--- config.mk ---
export PLATFORM = asap7
export DESIGN_NAME = opc_bus_arbiter
export DESIGN_NICKNAME = d
export VERILOG_FILES = /design/src/rtl/opc_bus_pkg.sv /design/src/rtl/opc_addr_decode.sv /design/src/rtl/opc_bus_arbiter.sv
export SDC_FILE = /design/constraint.sdc
export NUM_CORES = 1
export LEC_CHECK = 0
export ABC_AREA = 1
export BUFFER_PORTS_ARGS = -buffer_cell BUFx3_ASAP7_75t_R
export CAP_MARGIN = 20
export CORE_MARGIN = 1.5
export CORE_UTILIZATION = 50
export CORNER = TC
export CTS_BUF_LIST = BUFx2_ASAP7_75t_R
export DETAILED_ROUTE_END_ITERATION = 10
export GPL_TIMING_DRIVEN = 0
export PLACE_DENSITY_LB_ADDON = 0.15
export SKIP_CTS_REPAIR_TIMING = 1
export SYNTH_ARGS = -nofsm -noshare
export SYNTH_HDL_FRONTEND = slang
export SYNTH_HIERARCHICAL = 1
export SYNTH_MINIMUM_KEEP_SIZE = 0
export SYNTH_SLANG_ARGS = --single-unit
--- constraint.sdc ---
# times in ps, capacitances in fF
create_clock -name clk -period 846 [get_ports clk]
set_input_delay 84.6 -clock clk [delete_from_list [all_inputs] [get_ports clk]]
set_output_delay 84.6 -clock clk [all_outputs]
set_load 5 [all_outputs]
--- src/rtl/opc_bus_pkg.sv ---
// Shared types and constants for the OPC bus arbiter and its address decoder.
package opc_bus_pkg;

    // Transfer sequencer states
    typedef enum logic [1:0] {
        StIdle   = 2'd0,
        StAccess = 2'd1,
        StDone   = 2'd2
    } state_e;

    // UART occupies two words starting here
    localparam logic [15:0] UartBase = 16'hFE08;

    // Read data returned for an access that hits no slave
    localparam logic [15:0] UnmappedRdata = 16'hFFFF;

endpackage

--- src/rtl/opc_addr_decode.sv ---
// Combinational address decoder: RAM window at the bottom of the map, UART pair at UartBase,
// everything else unmapped.
module opc_addr_decode
    import opc_bus_pkg::*;
#(
    parameter int unsigned RAM_AWIDTH = 11
) (
    input  logic [15:0] addr,
    output logic        ram_cs_b,
    output logic        uart_cs_b,
    output logic        unmapped
);

    logic ram_hit;
    logic uart_hit;

    // RAM wins if a wide RAM window ever overlaps the UART pair
    always_comb begin
        ram_hit   = ((addr >> RAM_AWIDTH) == 16'h0000);
        uart_hit  = (addr[15:1] == UartBase[15:1]) && !ram_hit;
        ram_cs_b  = !ram_hit;
        uart_cs_b = !uart_hit;
        unmapped  = !ram_hit && !uart_hit;
    end

endmodule

--- src/rtl/opc_bus_arbiter.sv ---
// Two-master (CPU m0, DMA/loader m1) round-robin bus arbiter with a fixed-length slave access.
// Each transfer runs IDLE -> ACCESS (WAIT_CYCLES cycles) -> DONE (one-cycle ack) -> IDLE.
// Optional build macro OPC_ARB_LOCK_EN adds m0_lock/m1_lock: a master holding lock at its ack
// keeps the bus for its next request.
module opc_bus_arbiter
    import opc_bus_pkg::*;
#(
    parameter int unsigned WAIT_CYCLES = 1,
    parameter int unsigned RAM_AWIDTH  = 11
) (
    input  logic        clk,
    input  logic        reset,
    // CPU requester
    input  logic        m0_req,
    input  logic [15:0] m0_addr,
    input  logic [15:0] m0_wdata,
    input  logic        m0_rnw,
    output logic        m0_ack,
    output logic [15:0] m0_rdata,
    // DMA / loader requester
    input  logic        m1_req,
    input  logic [15:0] m1_addr,
    input  logic [15:0] m1_wdata,
    input  logic        m1_rnw,
    output logic        m1_ack,
    output logic [15:0] m1_rdata,
`ifdef OPC_ARB_LOCK_EN
    input  logic        m0_lock,
    input  logic        m1_lock,
`endif
    // Slave side
    output logic [15:0] s_addr,
    output logic [15:0] s_wdata,
    output logic        s_rnw,
    output logic        ram_cs_b,
    output logic        uart_cs_b,
    input  logic [15:0] s_rdata,
    output logic        bus_err
);

    localparam logic [3:0] CntLast = 4'(WAIT_CYCLES - 1);

    state_e      state_q, state_d;
    logic [3:0]  cnt_q, cnt_d;
    logic        grant_q, grant_d;   // 0 = m0, 1 = m1
    logic        last_q, last_d;     // last granted requester, same encoding
    logic [15:0] addr_q, addr_d;
    logic [15:0] wdata_q, wdata_d;
    logic        rnw_q, rnw_d;
    logic [15:0] m0_rdata_q, m0_rdata_d;
    logic [15:0] m1_rdata_q, m1_rdata_d;
`ifdef OPC_ARB_LOCK_EN
    logic        lock_pend_q, lock_pend_d;  // last_q held lock at its ack
`endif

    logic        winner;
    logic        dec_ram_cs_b;
    logic        dec_uart_cs_b;
    logic        dec_unmapped;
    logic        in_access;

    // Decode the latched address so mid-transfer request changes cannot glitch the selects
    opc_addr_decode #(
        .RAM_AWIDTH (RAM_AWIDTH)
    ) u_decode (
        .addr      (addr_q),
        .ram_cs_b  (dec_ram_cs_b),
        .uart_cs_b (dec_uart_cs_b),
        .unmapped  (dec_unmapped)
    );

    // Pick the next owner: lock holder first, then round-robin on a tie
    always_comb begin
        if (m0_req && m1_req) begin
            winner = ~last_q;
        end else begin
            winner = m1_req;
        end
`ifdef OPC_ARB_LOCK_EN
        if (lock_pend_q && (last_q ? m1_req : m0_req)) begin
            winner = last_q;
        end
`endif
    end

    // Sequencer next-state, request latching and read-data capture
    always_comb begin
        state_d    = state_q;
        cnt_d      = cnt_q;
        grant_d    = grant_q;
        last_d     = last_q;
        addr_d     = addr_q;
        wdata_d    = wdata_q;
        rnw_d      = rnw_q;
        m0_rdata_d = m0_rdata_q;
        m1_rdata_d = m1_rdata_q;
`ifdef OPC_ARB_LOCK_EN
        lock_pend_d = lock_pend_q;
`endif
        unique case (state_q)
            StIdle: begin
                if (m0_req || m1_req) begin
                    state_d = StAccess;
                    cnt_d   = 4'd0;
                    grant_d = winner;
                    last_d  = winner;
                    addr_d  = winner ? m1_addr  : m0_addr;
                    wdata_d = winner ? m1_wdata : m0_wdata;
                    rnw_d   = winner ? m1_rnw   : m0_rnw;
`ifdef OPC_ARB_LOCK_EN
                    lock_pend_d = 1'b0;
`endif
                end
            end
            StAccess: begin
                if (cnt_q == CntLast) begin
                    state_d = StDone;
                    cnt_d   = 4'd0;
                    if (rnw_q) begin
                        if (grant_q) begin
                            m1_rdata_d = dec_unmapped ? UnmappedRdata : s_rdata;
                        end else begin
                            m0_rdata_d = dec_unmapped ? UnmappedRdata : s_rdata;
                        end
                    end
                end else begin
                    cnt_d = cnt_q + 4'd1;
                end
            end
            StDone: begin
                state_d = StIdle;
`ifdef OPC_ARB_LOCK_EN
                lock_pend_d = grant_q ? m1_lock : m0_lock;
`endif
            end
            default: begin
                state_d = StIdle;
            end
        endcase
    end

    // State register with asynchronous reset
    always_ff @(posedge clk or posedge reset) begin
        if (reset) begin
            state_q    <= StIdle;
            cnt_q      <= 4'd0;
            grant_q    <= 1'b0;
            last_q     <= 1'b1;
            addr_q     <= 16'h0000;
            wdata_q    <= 16'h0000;
            rnw_q      <= 1'b1;
            m0_rdata_q <= 16'h0000;
            m1_rdata_q <= 16'h0000;
`ifdef OPC_ARB_LOCK_EN
            lock_pend_q <= 1'b0;
`endif
        end else begin
            state_q    <= state_d;
            cnt_q      <= cnt_d;
            grant_q    <= grant_d;
            last_q     <= last_d;
            addr_q     <= addr_d;
            wdata_q    <= wdata_d;
            rnw_q      <= rnw_d;
            m0_rdata_q <= m0_rdata_d;
            m1_rdata_q <= m1_rdata_d;
`ifdef OPC_ARB_LOCK_EN
            lock_pend_q <= lock_pend_d;
`endif
        end
    end

    // Slave strobes only during ACCESS; ack and bus_err only during DONE
    always_comb begin
        in_access = (state_q == StAccess);
        s_addr    = addr_q;
        s_wdata   = wdata_q;
        s_rnw     = in_access ? rnw_q : 1'b1;
        ram_cs_b  = in_access ? dec_ram_cs_b : 1'b1;
        uart_cs_b = in_access ? dec_uart_cs_b : 1'b1;
        m0_ack    = (state_q == StDone) && !grant_q;
        m1_ack    = (state_q == StDone) && grant_q;
        bus_err   = (state_q == StDone) && dec_unmapped;
        m0_rdata  = m0_rdata_q;
        m1_rdata  = m1_rdata_q;
    end

endmodule

==> out/qor.yml, run 1 <==
place:
  portBuffers: 155
  post-dp-hpwl_um: 1250
  dpl_cell_area_sq_um: 88.9
  place.gp.congestion: 0.546
  dp_cells: 800
finish:
  antenna_cells: 0
  layout.nets: 811
  area_delta_synth_final_pct: 30.3
  stdcell_area_sq_um: 89.9
  instances_no_fill: 815
  fin_util_pct: 66.1
  layout-drive-gt1-share_pct: 36.6
clock_tree:
  cts_sinks: 73
  htreeDepth: 3
  clock_path_buffers: 2
  numCtsBuffers: 9
  clock_latency_ps: 66
  clk_root_buffer_cell: "BUFx2"
  cts.clk_slew.worst_paths_ps: 36
  cts_tree: "done"
sta:
  setup_tns_ps: 0
  fin_crit_ps: 425
  setup_violations: 0
  rsz0062_at_grt: "no"
  drv_slew: 0
  timing.fmax_mhz: 2350
  finClkSkew_ps: 6.37
  finalCritPeriodShare_pct: 50.2
  worst_pin_slew_ps: 95.4
  max-slew-margin-rel_pct: 70.2
  timing.hold.ws_ps: 30.8
  finalHoldViolCount: 0
global_routing:
  grt_usage_pct: 8.79
  grt_overflow: 0
  grt_pass1_wl_um: 2400
  grt_max_degree: 33
  grt_pass1_vias: 4900
die:
  ios: 156
  core_area_sq_um: 136
  die_h_um: 14.7
  die_w_um: 14.7
  dieArea_sq_um: 217
  initial_core_util_pct: 50.7
  rows: 43
yosys:
  synth_seq_cells: 73
  yosysTopAreaCellShare_pct: 40.1
  netlist_area_sq_um: 69.0
  synth.area.top_cells: "DFFASRHQNx1, OAI21x1, NOR2x1, NOR3x1, NAND2x2"
  ys_types: 25
  ys_warn_count: 33
  syn_area_per_cell_sq_um: 0.142
  synth_cells: 485
  yosysMostFrequentCell: "INVx1"
  synth_seq_area_share_pct: 40.1
  synthArstFlopShare_pct: 100
  ys_top_cells_by_count: "INVx1, NOR2x1, DFFASRHQNx1"
  ys.flop_type: "DFFASRHQNx1"
  synth_area_leader_cell: "DFFASRHQNx1"
outcome:
  status: "finished clean"
setup_path:
  worstPathRequired_ps: 761
  crit-reg2reg-launch: "s_addr[7]"
  cp_slowest_stage_delay_ps: 63
  crit_fanout: 10
  path_depth: 8
  path_cells: "INVx1, NOR2x1, NAND2x2, NOR2x2, AOI21x1, BUFx2, AND3x1, BUFx3"
  path_class: "reg2out"
  crit_start: "s_addr[7]"
  crit_buf_inv: 3
  cp.arrival_ps: 340
  ff2ff_setup_slack_ps: 540
  cp-start-kind: "register"
  cp_top_family: "buffers and inverters"
  crit_end: "bus_err"
  r2r_cells: 9
  r2r-end: "m1_rdata[10]"
  worstSetupEndpointType: "output port"
  cp_slowest_cell: "DFFASRHQNx1"
drt:
  wl_m2_um: 504
  wl_m3_um: 728
  wl_per_cell_um: 1.86
  initialDrtViolationCount: 105
  via_count: 4803
  remaining_drc_errors: 0
  dr.pass1.iters: 3
  dr_wl_m4_um: 176
  wirelength_um: 1510
  ant_nets: 0
  vias_per_cell: 5.89
power:
  pwr_density_cell_nw_per_um2: 7480
  leakagePower_nw: 67.6
  worst_ir_drop_vdd_mv: 2.53
hold_path:
  min_path_type: "in2async"
flow_run:
  drv_cap: 0
[logic make-up (layout without fill, tap and decap cells)]
| group | count (synthesis) | after routing | share of synthesized area [%] |
|---|---|---|---|
| AND/OR/NAND/NOR | 192 | 192 | 31.4 |
| buffers and inverters | 111 | 283 | 10.4 |
| flip-flops | 73 | 73 | 40.1 |
| AO/OA/AOI/OAI | 108 | 108 | 18.0 |
| other | 1 | 73 | 0.0634 |
[cell usage in the layout (no fill, tap or decap), types with 8 or more instances in the layout]
| cell type | Yosys | final |
|---|---|---|
| NAND2x2 | 34 | 34 |
| DFFASRHQNx1 | 73 | 73 |
| OR2x2 | 16 | 16 |
| OAI21x1 | 68 | 68 |
| INVx1 | 78 | 77 |
| BUFx3 | 11 | 166 |
| AOI21x1 | 33 | 33 |
| NOR2x1 | 76 | 76 |
| NOR3x1 | 33 | 33 |
| INVx2 | 3 | 8 |
| BUFx2 | 10 | 20 |
| NAND2x1 | 14 | 14 |
| TIEHIx1 | 1 | 73 |
[metrics by stage]
stage	power, mW	setup WS [ps]
2_1_floorplan	0.527	480
3_5_place_dp	0.632	496
3_3_place_gp	0.626	384
6_report	0.673	421
4_1_cts	0.679	414
5_1_grt	0.698	399
[area by class of cell]
cell class / count / area [sq um]
fillers: 785 / 46.2
multi-input cells: 300 / 34.1
flip-flops and latches: 73 / 27.7
repair buffers: 157 / 14.2
inverters: 83 / 3.76
plain buffers: 28 / 3.41
tie cells: 73 / 3.19
well taps: 86 / 2.51
clock buffers: 10 / 0.729
clock inverters: 5 / 0.306
[worst register-to-register path, stage delays in order, from the launching register on]
cell         delay, ps
DFFASRHQNx1         63
INVx1               27
NOR2x1              25
NAND2x2             17
NOR2x2              16
AOI21x1             30
BUFx2               42
OR2x2               34
NOR3x1              18
NOR2x1              14
[sequential cells by signal (all words and copies together) (netlist names)]
name and cells:
m1_rdata 16, m0_rdata 16, grant_q 1, state_q 2
last_q 1, rnw_q 1, s_wdata 16, s_addr 16
cnt_q 4
[worst min path at each step]
stage / start / to / slack (ps)
6_report: reset / s_wdata[11] / 31
5_1_grt: m1_addr[1] / s_addr[1] / 23
4_1_cts: m1_addr[1] / s_addr[1] / 26
3_3_place_gp: m1_rdata[7] / m1_rdata[7] / 70
3_5_place_dp: m0_rdata[1] / m0_rdata[1] / 71
2_1_floorplan: last_q / last_q / 69
[power by group]
group / internal [mW] / leakage [nW] / switching, mW
Combinational: 0.156 / 53.2 / 0.291
Sequential: 0.163 / 13.5 / 0.0135
Clock: 0.0135 / 0.964 / 0.0353
Total: 0.332 / 67.6 / 0.340
[metal layers]
layer  vias to the layer above  track usage [%]  part of all wire, %
M1                        1903                -                    -
M2                        2528             16.5                   33
M3                         277             17.7                   48
M4                          95             4.91                   12
M5                           0             4.20                  6.7
M6                           0                0                    0
M7                           -                0                    0
No activity file was read; power rests on OpenSTA's default activity.
==> run 2, diff against run 1 <==
clock period = 340 ps   (was 846 ps; I/O delays follow)
==> run 2 against run 1 <==
Net effect: register-to-register slack lost 470 ps; via count grew 16%; combinational power grew to 2.8 times the previous value; flip-flop and latch count is the same; hold slack lost 23 ps; die area is the same; setup slack lost 410 ps; first-iteration DRC count shrank 30%; clock power grew 150%; global-route usage is the same; clock skew is essentially flat.
==> out/qor.yml, run 2 (synthesis gave the netlist of run 1 again) <==
outcome:
  status: "finished clean"
drt:
  wl_per_cell_um: 1.82
  remaining_drc_errors: 0
  via_count: 5564
  ant_nets: 0
  wirelength_um: 1730
  vias_per_cell: 5.84
  dr.pass1.iters: 3
  initialDrtViolationCount: 74
hold_path:
  min_path_type: "in2reg"
sta:
  setup_tns_ps: 0
  finalCritPeriodShare_pct: 97.4
  timing.hold.ws_ps: 7.92
  drv_slew: 0
  fin_crit_ps: 331
  worst_pin_slew_ps: 99.3
  timing.fmax_mhz: 3020
  rsz0062_at_grt: "yes"
  finalHoldViolCount: 0
  max-slew-margin-rel_pct: 69.0
  finClkSkew_ps: 6.39
  setup_violations: 0
setup_path:
  path_class: "reg2out"
  cp_top_family: "simple AND/OR/NAND/NOR gates"
  cp.arrival_ps: 297
  cp-start-kind: "register"
  path_cells: "INVx1, AND2x4, NAND2x2, NOR2x1, AOI21x1, BUFx6f, AND3x1, BUFx3"
  crit_buf_inv: 3
  crit_fanout: 10
  worstSetupEndpointType: "output port"
  cp_slowest_cell: "DFFASRHQNx1"
  worstPathRequired_ps: 306
  cp_slowest_stage_delay_ps: 61
place:
  portBuffers: 155
  dpl_cell_area_sq_um: 88.9
  place.gp.congestion: 0.546
  post-dp-hpwl_um: 1250
power:
  pwr-share-clk_pct: 6.8
  p_total_mw: 1.80
  switching_share_pct: 49.3
  p_comb_share_pct: 68.5
  leakagePower_nw: 77.7
  worst_ir_drop_vdd_mv: 6.98
  seqPwrFrac_pct: 24.7
  net-switching-power_mw: 0.885
  p_int_mw: 0.911
  pwr_density_cell_nw_per_um2: 17900
clock_tree:
  clk_root_buffer_cell: "BUFx2"
  cts_tree: "done"
  clock_path_buffers: 2
  clock_latency_ps: 65
  htreeDepth: 3
  cts_sinks: 73
  cts.clk_slew.worst_paths_ps: 37
  numCtsBuffers: 9
global_routing:
  grt_pass1_vias: 4900
  grt_usage_pct: 8.79
  grt_pass1_wl_um: 2400
  grt_max_degree: 33
  grt_overflow: 0
finish:
  area_delta_synth_final_pct: 45.2
  final_cell_mix: "BUFx3, BUFx2, NOR2x1"
  antenna_cells: 0
  layout-drive-gt1-share_pct: 47.7
  layout.nets: 948
  stdcell_area_sq_um: 100
  final_common_cell: "BUFx3"
die:
  initial_core_util_pct: 50.7
  die_h_um: 14.7
  ios: 156
  die_w_um: 14.7
  core_area_sq_um: 136
  dieArea_sq_um: 217
  rows: 43
flow_run:
  drv_cap: 0
==> run 2: cell types whose count changed in the layout (fill, tap and decap cells not counted), sizes merged <==
cell  previous run  this run
BUF            195       332
==> run 2: final timing paths <==
kind	slack, ps	from	endpoint	cells past startpoint
min	8	s_rdata[2]	m0_rdata[2]	4
max reg2reg	74	grant_q	m0_rdata[13]	5
max in group asynchronous	235	reset	last_q	5
min in group asynchronous	16	reset	s_wdata[11]	4
max	9	s_addr[9]	bus_err	8
min reg2reg	68	m0_rdata[2]	m0_rdata[2]	3
==> run 2: metrics by stage <==
step           utilization, %  setup slack [ps]  std cells
6_report                 73.6              8.99        952
3_5_place_dp             65.3              38.6        800
5_1_grt                  73.6             -9.78        952
4_1_cts                  66.1             -40.9        815
3_3_place_gp             64.8             -71.4        798
2_1_floorplan               -              25.1        557
==> run 2: power by group through the flow <==
stage	Clock (mW)	Combinational [mW]	Sequential [mW]
after floorplan	0	0.863	0.447
after detailed placement	0	1.12	0.450
after global routing	0.132	1.28	0.448
after CTS	0.124	1.13	0.440
final	0.122	1.23	0.444
after global placement	0	1.11	0.450
==> run 2: final cells by class <==
class | count | area [sq um]
clock inverters | 5 | 0.306
tie cells | 73 | 3.19
clock buffers | 10 | 0.729
flip-flops and latches | 73 | 27.7
repair buffers | 295 | 24.3
inverters | 83 | 3.89
well taps | 86 | 2.51
fillers | 661 | 35.9
multi-input cells | 300 | 34.1
plain buffers | 27 | 3.41
==> run 2: routing by layer <==
layer  share of wire (%)  up-vias  wire, um  global-route usage, %
M2                    31     2925       539                   16.5
M7                     0        -         0                      0
M1                     -     2177         -                      -
M4                    11      102       199                   4.91
M3                    51      360       886                   17.7
M6                     0        0         0                      0
M5                   6.3        0       109                   4.20
==> run 2: worst reg2reg max path: stages (launching register included) <==
cell         delay, ps
DFFASRHQNx1         61
BUFx3               30
INVx2               48
BUFx2               65
NOR3x1              32
NOR2x1              14
==> run 3, diff against run 2 <==
CORE_UTILIZATION = 48   (was 50)
SYNTH_HIERARCHICAL = default   (was 1)
SYNTH_MINIMUM_KEEP_SIZE = default   (was 0)
==> run 3 against run 2 <==
Net effect: fmax shrank 2.9%; clock skew shrank 0.12 ps; synthesized area shrank 12%; non-clock buffer count grew 41; combinational power shrank 14%; power shrank 8.0%; the flow now finishes with violations (negative setup slack); register-to-register slack lost 6 ps; setup slack lost 9.9 ps; via count shrank 0.93%; clock power shrank 5%; global-route usage shrank 0.23 points.
==> out/qor.yml, run 3 <==
sta:
  finClkSkew_ps: 6.27
  rsz0062_at_grt: "yes"
  worst_pin_slew_ps: 121
  timing.fmax_mhz: 2930
  setup_violations: 1
  worst_slack_ps: -0.884
  fin_crit_ps: 341
  max-slew-margin-rel_pct: 62.3
  finalCritPeriodShare_pct: 100
  drv_slew: 0
  setup_tns_ps: -0.884
  finalHoldViolCount: 0
clock_tree:
  cts.clk_slew.worst_paths_ps: 34
  clock_path_buffers: 2
  clk_root_buffer_cell: "BUFx2"
  cts_sinks: 73
  cts_tree: "done"
  clock_latency_ps: 63
  numCtsBuffers: 9
  htreeDepth: 3
yosys:
  synth_seq_cells: 73
  synth.area.top_cells: "DFFASRHQNx1, AOI21x1, OAI22x1, NOR2x1, OAI21x1"
  syn_area_per_cell_sq_um: 0.148
  ys_warn_count: 1
  yosysTopAreaCellShare_pct: 45.4
  synth_cells: 412
  synth_seq_area_share_pct: 45.4
  synth_area_leader_cell: "DFFASRHQNx1"
  netlist_area_sq_um: 61.0
  synthArstFlopShare_pct: 100
  ys.flop_type: "DFFASRHQNx1"
  ys_top_cells_by_count: "AOI21x1, DFFASRHQNx1, INVx1"
  ys_types: 29
  yosysMostFrequentCell: "AOI21x1"
setup_path:
  ff2ff_setup_slack_ps: 68
  r2r_cells: 7
  crit_fanout: 6
  path_class: "reg2out"
  r2r-end: "s_wdata[5]"
  worstPathRequired_ps: 306
  crit-reg2reg-launch: "state_q[0]"
  cp-start-kind: "register"
  cp.arrival_ps: 307
  worstSetupEndpointType: "output port"
power:
  p_comb_share_pct: 64.3
  seqPwrFrac_pct: 28.7
  net-switching-power_mw: 0.775
  switching_share_pct: 46.9
  pwr-share-clk_pct: 7.0
  pwr_density_cell_nw_per_um2: 17400
  p_int_mw: 0.876
  worst_ir_drop_vdd_mv: 12.1
  p_total_mw: 1.65
  leakagePower_nw: 79.2
die:
  dieArea_sq_um: 204
  die_h_um: 14.3
  die_w_um: 14.3
  initial_core_util_pct: 49.1
  ios: 156
  rows: 41
  core_area_sq_um: 124
finish:
  layout-drive-gt1-share_pct: 48.1
  final_common_cell: "BUFx3"
  layout.nets: 918
  stdcell_area_sq_um: 95.1
  area_delta_synth_final_pct: 55.9
  antenna_cells: 0
  final_cell_mix: "BUFx3, BUFx2, AOI21x1"
  instances_no_fill: 916
place:
  dp_cells: 723
  place.gp.congestion: 0.545
  post-place-ws_ps: 41.2
  portBuffers: 155
  post-dp-hpwl_um: 1180
  dpl_cell_area_sq_um: 80.7
hold_path:
  min_from: "m0_wdata[15]"
  min_path_type: "in2reg"
  holdPathEnd: "s_wdata[15]"
  min_path_cells: 4
drt:
  wl_per_cell_um: 1.81
  remaining_drc_errors: 0
  dr_wl_m4_um: 216
  vias_per_cell: 6.02
  maxUsedRoutingLayer: "M5"
  via_count: 5512
  wl_m3_um: 811
  dr.pass1.iters: 3
  wl_m2_um: 550
  ant_nets: 0
  wirelength_um: 1660
  initialDrtViolationCount: 112
global_routing:
  grt_max_degree: 28
  grt_pass1_vias: 4417
  grt_usage_pct: 8.56
  grt_overflow: 0
  grt_pass1_wl_um: 2290
outcome:
  failed_checks: "negative setup slack"
  status: "finished, violations left"
flow_run:
  drv_cap: 0
==> run 3: power groups by stage <==
| stage | clock network, mW | registers, mW | logic, mW |
|---|---|---|---|
| 3_5_place_dp | 0 | 0.488 | 0.910 |
| 6_report | 0.116 | 0.474 | 1.06 |
| 2_1_floorplan | 0 | 0.478 | 0.669 |
| 4_1_cts | 0.117 | 0.480 | 0.910 |
| 3_3_place_gp | 0 | 0.490 | 0.899 |
| 5_1_grt | 0.125 | 0.479 | 1.10 |
==> run 3: cell type report <==
class                   instances  area, sq um
repair buffers                339         27.9
clock buffers                  11        0.802
inverters                      77         3.53
multi-input cells             235         26.7
plain buffers                  24         2.76
flip-flops and latches         73         27.7
clock inverters                 2        0.117
well taps                      82         2.39
tie cells                      73         3.19
fillers                       562         29.3
==> run 3: how the worst max path moves through the flow <==
stage / from / endpoint / slack [ps] / depth (start not counted)
6_report: s_addr[2] / bus_err / -0.9 / 6
5_1_grt: s_addr[2] / bus_err / -15 / 6
4_1_cts: s_addr[15] / bus_err / -32 / 7
3_5_place_dp: s_addr[15] / bus_err / 41 / 7
3_3_place_gp: reset / rnw_q / -69 / 2
2_1_floorplan: reset / last_q / 25 / 1
==> run 3: logic make-up (layout without fill, tap and decap cells) <==
family | count (synthesis) | after routing | share of synthesized area [%]
compound gates | 155 | 155 | 30.9
other cells | 1 | 73 | 0.0717
flops | 73 | 73 | 45.4
buf+inv | 103 | 453 | 10.8
simple gates | 80 | 80 | 12.8
==> run 3: stage by stage <==
stage	hold slack [ps]	utilization [%]
6_report	4.03	76.5
3_5_place_dp	57.1	64.9
5_1_grt	-3.24	76.5
4_1_cts	-19.6	65.7
2_1_floorplan	40.5	-
3_3_place_gp	56.7	64.4
==> run 3: critical path, cell delays in order (launching register included) <==
cell and delay (ps):
DFFASRHQNx1 82, NAND3x1 36, NOR2x2 19, NAND2x2 25, BUFx12f 24, AND4x2 34
BUFx6f 20
==> run 3: per-layer routing <==
metal / vias to the layer above / GRT usage, %
M7: - / 0
M6: 0 / 0
M1: 2106 / -
M4: 87 / 5.10
M2: 2880 / 17.7
M5: 0 / 3.28
M3: 439 / 16.3
